$ cat src/rtl/btn_counter_src_if.sv
// Button/switch inputs and display-facing outputs of the button counter source.
interface btn_counter_src_if;
  logic        btn_inc;
  logic        btn_dec;
  logic        btn_load;
  logic [15:0] sw;
  logic [31:0] data;
  logic [15:0] cdata;
  logic [2:0]  press;

  // The counter source receives the raw buttons/switches and drives the display outputs.
  modport master (
    input  btn_inc, btn_dec, btn_load, sw,
    output data, cdata, press
  );

  // The stimulus/display side drives the raw inputs and consumes the outputs.
  modport slave (
    output btn_inc, btn_dec, btn_load, sw,
    input  data, cdata, press
  );
endinterface

$ cat src/rtl/btn_counter_src.sv
// Button-driven data source for the hex display: synchronises and debounces three
// push-buttons, keeps a 16-bit up/down value and a saturating press counter, and
// presents {switches, value} plus the press count to the display.
module btn_counter_src #(
  parameter int DEBOUNCE_CYCLES = 50000,
  parameter int DB_W            = 16
) (
  input  logic              clk,
  input  logic              rst,
  btn_counter_src_if.master bus
);

  localparam logic [DB_W-1:0] DB_LAST = DB_W'(DEBOUNCE_CYCLES - 1);

  // Button bit order everywhere is {load, dec, inc}.
  logic [2:0]      btn_raw;
  logic [2:0]      btn_s1;
  logic [2:0]      btn_s2;
  logic [2:0]      stable;
  logic [2:0]      stable_d;
  logic [2:0]      press;
  logic [DB_W-1:0] db_cnt [3];
  logic [15:0]     sw_s1;
  logic [15:0]     sw_q;
  logic [15:0]     value;
  logic [15:0]     press_cnt;

  assign btn_raw = {bus.btn_load, bus.btn_dec, bus.btn_inc};

  // Two-flop synchronisers for the asynchronous buttons and switches.
  always_ff @(posedge clk) begin
    if (rst) begin
      btn_s1 <= '0;
      btn_s2 <= '0;
      sw_s1  <= '0;
      sw_q   <= '0;
    end else begin
      btn_s1 <= btn_raw;
      btn_s2 <= btn_s1;
      sw_s1  <= bus.sw;
      sw_q   <= sw_s1;
    end
  end

  // Per-button debounce: the stable level follows the synced input only after it has
  // disagreed for DEBOUNCE_CYCLES consecutive clocks; any agreement restarts the count.
  always_ff @(posedge clk) begin
    if (rst) begin
      stable <= '0;
      for (int k = 0; k < 3; k++) db_cnt[k] <= '0;
    end else begin
      for (int k = 0; k < 3; k++) begin
        if (btn_s2[k] == stable[k]) begin
          db_cnt[k] <= '0;
        end else if (db_cnt[k] == DB_LAST) begin
          stable[k] <= btn_s2[k];
          db_cnt[k] <= '0;
        end else begin
          db_cnt[k] <= db_cnt[k] + DB_W'(1);
        end
      end
    end
  end

  // Delayed copy of the stable levels for rising-edge detection.
  always_ff @(posedge clk) begin
    if (rst) stable_d <= '0;
    else     stable_d <= stable;
  end

  assign press = stable & ~stable_d;

  // Value update on a press cycle; load wins, inc+dec together cancel, inc/dec wrap.
  always_ff @(posedge clk) begin
    if (rst) begin
      value <= '0;
    end else if (press[2]) begin
      value <= sw_q;
    end else if (press[1] && press[0]) begin
      value <= value;
    end else if (press[0]) begin
      value <= value + 16'd1;
    end else if (press[1]) begin
      value <= value - 16'd1;
    end
  end

  // Press counter: one count per cycle with any pulse, holding at all-ones.
  always_ff @(posedge clk) begin
    if (rst) begin
      press_cnt <= '0;
    end else if ((|press) && (press_cnt != 16'hFFFF)) begin
      press_cnt <= press_cnt + 16'd1;
    end
  end

  assign bus.data  = {sw_q, value};
  assign bus.cdata = press_cnt;
  assign bus.press = press;

endmodule

$ cat src/flat_wrapper.sv
// flat-port wrapper written by rule: the top's interface ports become plain ports
module btn_counter_src_flat 
#(
  parameter int DEBOUNCE_CYCLES = 50000,
  parameter int DB_W            = 16
)
  (clk, rst, bus_btn_inc, bus_btn_dec, bus_btn_load, bus_sw, bus_data, bus_cdata, bus_press);
  btn_counter_src_if bus_i ();
  input  logic clk;
  input  logic rst;
  input wire logic [$bits(bus_i.btn_inc)-1:0] bus_btn_inc;
  input wire logic [$bits(bus_i.btn_dec)-1:0] bus_btn_dec;
  input wire logic [$bits(bus_i.btn_load)-1:0] bus_btn_load;
  input wire logic [$bits(bus_i.sw)-1:0] bus_sw;
  output wire logic [$bits(bus_i.data)-1:0] bus_data;
  output wire logic [$bits(bus_i.cdata)-1:0] bus_cdata;
  output wire logic [$bits(bus_i.press)-1:0] bus_press;
  assign bus_i.btn_inc = bus_btn_inc;
  assign bus_i.btn_dec = bus_btn_dec;
  assign bus_i.btn_load = bus_btn_load;
  assign bus_i.sw = bus_sw;
  assign bus_data = bus_i.data;
  assign bus_cdata = bus_i.cdata;
  assign bus_press = bus_i.press;
  btn_counter_src #(.DEBOUNCE_CYCLES(DEBOUNCE_CYCLES), .DB_W(DB_W)) u_core (.clk(clk), .rst(rst), .bus(bus_i));
endmodule
$ cat config.mk
export PLATFORM = asap7
export DESIGN_NAME = btn_counter_src_flat
export DESIGN_NICKNAME = d
export VERILOG_FILES = /design/src/rtl/btn_counter_src_if.sv /design/src/rtl/btn_counter_src.sv /design/src/flat_wrapper.sv
export SDC_FILE = /design/constraint.sdc
export NUM_CORES = 1
export LEC_CHECK = 0
export BUFFER_PORTS_ARGS = -buffer_cell BUFx2_ASAP7_75t_R
export CORE_MARGIN = 1.5
export CORE_UTILIZATION = 64
export CORNER = BC
export DETAILED_ROUTE_END_ITERATION = 10
export PLACE_DENSITY = 0.88
export SLEW_MARGIN = 40
export SYNTH_ARGS = -nofsm -noshare
export SYNTH_HDL_FRONTEND = slang
export SYNTH_SLANG_ARGS = --single-unit
$ cat constraint.sdc
# times in ps, capacitances in fF
create_clock -name clk -period 825 [get_ports clk]
set_clock_uncertainty 20 [all_clocks]
set_input_delay 82.5 -clock clk [delete_from_list [all_inputs] [get_ports clk]]
set_output_delay 82.5 -clock clk [all_outputs]
set_load 10 [all_outputs]
* Yosys cells after proc, flatten, opt, wreduce, memory -nomap -nowiden
Memories as Yosys holds them, arrays and structs flattened. Index checks and enable logic that the tools add are counted.
Cells by class: reduce and logical (&&, ||, !) cells 8, eq/ne operators 8, bitwise gates (word level) 14, $add $sub $neg 6, mux-type cells 48
Operators by type and width (count):
- 16-bit 2-to-1 mux | 13
- 16-bit by 1-bit adder with 16-bit output (second input constant) | 5
- 16-bit == test (second input constant) | 3
- 1-bit 2-to-1 mux | 35
- 16-bit inequality test (second input constant) | 1
- 16-bit by 1-bit subtractor with 16-bit output (second input constant) | 1
- 1-bit bitwise OR | 9
- 2-bit AND reduction | 4
- 3-bit bitwise AND | 1
- 1-bit == test | 3
- 1-bit inverter | 3
- 3-bit inverter | 1
- 3-bit nonzero test | 1
- 3-bit OR reduction | 1
- 1-bit logical AND | 2
- 2-bit by 1-bit inequality test with 1-bit output (second input constant) | 1
Storage, ports and cells: memories 1, register bits 76, RAM bits 48, output and inout bits 51
Memory list:
- u_core.db_cnt | depth 3, width 16, rd ports 3, clocked after Yosys merged registers in 0, write ports 3, line btn_counter_src.sv:22 | logic [DB_W-1:0] db_cnt [3];

* Depth between registers and ports, before layout
word-level depth 7, depth in mapped cells 11, gate-level depth less buffers 10

* Least setup slack after synthesis
No wires, ideal clock.
path kind reg2reg, from reg u_core.stable[0], to reg u_core.value[12], cell stages (with the launch flop) 12, path slack 494.1 ps, data required time 794.9 ps, clock period less this slack 330.9 ps, arrival 300.8 ps, library setup time 10.1 ps, cells stage by stage DFFHQNx1 INVx2 NAND2x1 INVx2 BUFx2 FAx1 INVx1 AND5x1 OA21x2 OR4x1 AO21x1 OA211x2
Between the ends: longest elaborated chain between the ends 4, elaborated cells on any way between the ends 8
Ends and longest elaborated chain:
- start: declaration | line btn_counter_src.sv:19 | logic [2:0] stable;
- start signal: indexed assignment | line btn_counter_src.sv:56 | stable[k] <= btn_s2[k];
- 3-bit bitwise AND * | line btn_counter_src.sv:71 | assign press = stable & ~stable_d;
- net bus_press[0] | line flat_wrapper.sv:17 | output wire logic [$bits(bus_i.press)-1:0] bus_press;
- 16-bit 2-to-1 mux or 1-bit logical AND (tied branches) | line btn_counter_src.sv:81, btn_counter_src.sv:79
- 16-bit 2-to-1 mux or 2-bit by 1-bit inequality test with 1-bit output (tied branches)
- 16-bit 2-to-1 mux or 2-bit AND reduction (tied branches)
- end signal: assignment | line btn_counter_src.sv:78 | value <= sw_q;
- end signal: assignment | line btn_counter_src.sv:80 | value <= value;
- end signal: assignment | line btn_counter_src.sv:82 | value <= value + 16'd1;
- end: declaration | line btn_counter_src.sv:25 | logic [15:0] value;
The timed path passes the listed nets; every way through them passes the cells marked *. The select of a mux whose other input is x is not followed. A chain may end at the register's enable or synchronous reset.

* Final worst setup path
from reg u_core.stable[2], to out bus_press[2]
Between the ends: longest elaborated chain between the ends 1
Ends and longest elaborated chain (line):
- 3-bit bitwise AND | btn_counter_src.sv:71
- end: declaration | flat_wrapper.sv:17
Every way passes these cells.

==> impl_metrics.py <==
metrics = {
    "detailed_routing": {
        "via_per_inst": 7.48,
        "drc": 0,
        "routedWlPerCell_um": 2.01,
        "dr_total_vias": 6055,
        "totalWireLength_mm": 1.63,
        "firstDrtPassIters": 4,
        "antenna_left": 0,
        "drt-initial-drc-count": 180,
    },
    "synthesis": {
        "syn-num-nets": 687,
        "synthArstFlopShare_pct": 0,
        "syn_inst": 665,
        "synth-main-ff-cell": "DFFHQNx1",
        "ys_warn_count": 1,
        "ys_types": 42,
        "syn_avg_cell_area_um2": 0.131,
        "seq_area_frac_synth_pct": 41.4,
        "yosysTopAreaCellShare_pct": 41.4,
        "netlist_area_um2": 87.4,
        "ys_seq_elements": 124,
        "synthTopCellsByArea": "DFFHQNx1 41%, NAND2x1 5.6%, AND3x1 5.2%",
        "yosysTopAreaCell": "DFFHQNx1",
    },
    "finish": {
        "final_cell_count_no_fill": 810,
        "final_core_util_pct": 73.7,
        "final_common_cell": "DFFHQNx1",
        "areaGrowthSynthToFinish_pct": 11.6,
        "layout-drive-gt1-share_pct": 32.0,
        "num-nets-final": 737,
        "fin_area_um2": 97.5,
        "fill_cells": 569,
        "antennaDiodeCount": 0,
        "mostFrequentLayoutCells": "124 x DFFHQNx1, 73 x BUFx2, 66 x INVx1",
    },
    "clocking": {
        "numCtsBuffers": 17,
        "post_cts.repair.setup_buffers": 0,
        "ctsResizeCount": 0,
        "clkTransAtPathRegs_ps": 10,
        "clkSinkCount": 124,
        "clk_root_buffer_cell": "BUFx4",
        "ctsHoldBuffers": 0,
        "cts_buffer_depth": 2,
        "cts.htree.levels": 4,
        "worstSkewPairLatency_ps": 61,
        "tritoncts": "built",
    },
    "sta": {
        "tightest_slew_ps": 166,
        "max_freq_mhz": 2400,
        "tns_ps": 0,
        "period_share_pct": 50.6,
        "grt_setup_unrepaired": "false",
        "slew_viol_final": 0,
        "slew_headroom_pct": 48.1,
        "setup_viol": 0,
        "period_minus_slack_ps": 417,
        "hold_viol": 0,
    },
    "setup_path": {
        "crit_required_ps": 723,
        "endpoint_kind": "output port",
        "criticalPathCategory": "reg -> out",
        "cp_max_fo": 20,
        "arrival_ps": 315,
        "worstSetupStartpointType": "register",
    },
    "floorplanning": {
        "die_w_um": 14.7,
        "ioPinCount": 72,
        "core_um2": 132,
        "die_area_um2": 216,
        "die_h_um": 14.7,
        "rows": 42,
        "initial_utilization_pct": 66.1,
    },
    "job": {
        "cap_violations": 0,
    },
    "min_path": {
        "hold_path.class": "reg -> reg",
    },
    "placed_design": {
        "placedCellCount": 780,
        "port_buffers": 71,
        "hpwl_mm": 1.17,
        "gp_congestion": 0.534,
        "dpl_cell_area_um2": 92.0,
    },
    "power": {
        "irDropWorstVdd_mv": 1.98,
        "power_leakage_nw": 64.2,
        "pwr_density_cell_nw_per_um2": 5340,
        "fin_total_pwr_mw": 0.521,
    },
    "global_route": {
        "grt_pass1_vias": 5546,
        "grt_usage_pct": 9.32,
        "grt.overflow.total": 0,
        "grt_pass1_wl_mm": 2.62,
        "grt_max_degree": 48,
    },
    "run_status": {
        "status": "complete, no violations",
    },
}
==> routing by layer <==
metal  track usage (%)  routed length, um
M7                   0                  0
M6                   0                  0
M5                2.67                 52
M4                3.34                167
M3                19.3                835
M2                19.9                569
==> worst paths after layout <==
check / cells past startpoint / endpoint / start / slack [ps]
setup / recovery: 4 / bus_press[2] / u_core.stable[2]$_SDFFE_PP0P_ / 408
hold / removal: 1 / u_core.sw_q[3]$_SDFF_PP0_ / u_core.sw_s1[3]$_SDFF_PP0_ / 11
setup reg to reg: 10 / u_core.value[12]$_SDFFE_PP0P_ / u_core.stable[0]$_SDFFE_PP0P_ / 428
hold reg to reg: 1 / u_core.sw_q[3]$_SDFF_PP0_ / u_core.sw_s1[3]$_SDFF_PP0_ / 11
==> state kept, by name, indices dropped and copies added, names as in the netlist <==
name              cells
u_core.stable         3
u_core.stable_d       3
u_core.db_cnt        48
u_core.value         16
u_core.sw_s1         16
u_core.bus.cdata     16
u_core.sw_q          16
u_core.btn_s2         3
u_core.btn_s1         3
==> report_power, final <==
group	internal, mW	leakage, nW	switching [mW]
Sequential	0.230	20.3	0.00177
Combinational	0.00608	38.7	0.0106
Clock	0.181	5.20	0.0913
==> critical path, cell delays in order, from the launching register on <==
cell,delay (ps)
DFFHQNx1,58
INVx2,21
NAND2x1,47
INVx1,69
BUFx2,45
==> synth_stat cells, types with 2 or more instances <==
| cell | count |
|---|---|
| NAND2x1 | 56 |
| NOR2x1 | 30 |
| AND4x1 | 12 |
| BUFx3 | 5 |
| OA22x2 | 3 |
| AO21x1 | 25 |
| INVx2 | 3 |
| OA211x2 | 18 |
| OAI21x1 | 11 |
| OR5x1 | 10 |
| INVx1 | 67 |
| DFFHQNx1 | 124 |
| OR4x1 | 22 |
| AO32x1 | 4 |
| AO22x1 | 2 |
| AND2x2 | 39 |
| AOI211x1 | 8 |
| AOI22x1 | 2 |
| XNOR2x2 | 24 |
| NOR3x1 | 5 |
| XOR2x2 | 6 |
| AOI21x1 | 9 |
| AND3x1 | 52 |
| OR2x2 | 18 |
| OR3x1 | 38 |
| OA21x2 | 12 |
| AND5x1 | 12 |
| BUFx2 | 34 |
==> per-stage QoR <==
stage | setup slack, ps | hold WS [ps]
2_1_floorplan | 494 | 12.8
3_3_place_gp | 420 | 12.9
3_5_place_dp | 435 | 13.1
4_1_cts | 415 | 11.5
5_1_grt | 399 | 9.37
6_report | 408 | 10.6
==> cell type report <==
class	count	area [um^2]	area share, %
Clock inverter	2	0.146	0.149
Inverter	70	3.12	3.20
Tap cell	84	2.45	2.51
Sequential cell	124	36.2	37.1
Timing Repair Buffer	71	5.18	5.31
Multi-Input combinational cell	431	45.1	46.2
Clock buffer	28	5.44	5.58
==> logic make-up after synthesis <==
logic type / after synthesis / share of synthesized area [%]
AO/OA/AOI/OAI: 102 / 14.0
XOR/XNOR: 31 / 5.71
adder cells (fa/ha/maj): 1 / 0.234
buffers and inverters: 110 / 7.06
flip-flops: 124 / 41.4
AND/OR/NAND/NOR: 297 / 31.6
(Power assumes the default switching activity.)
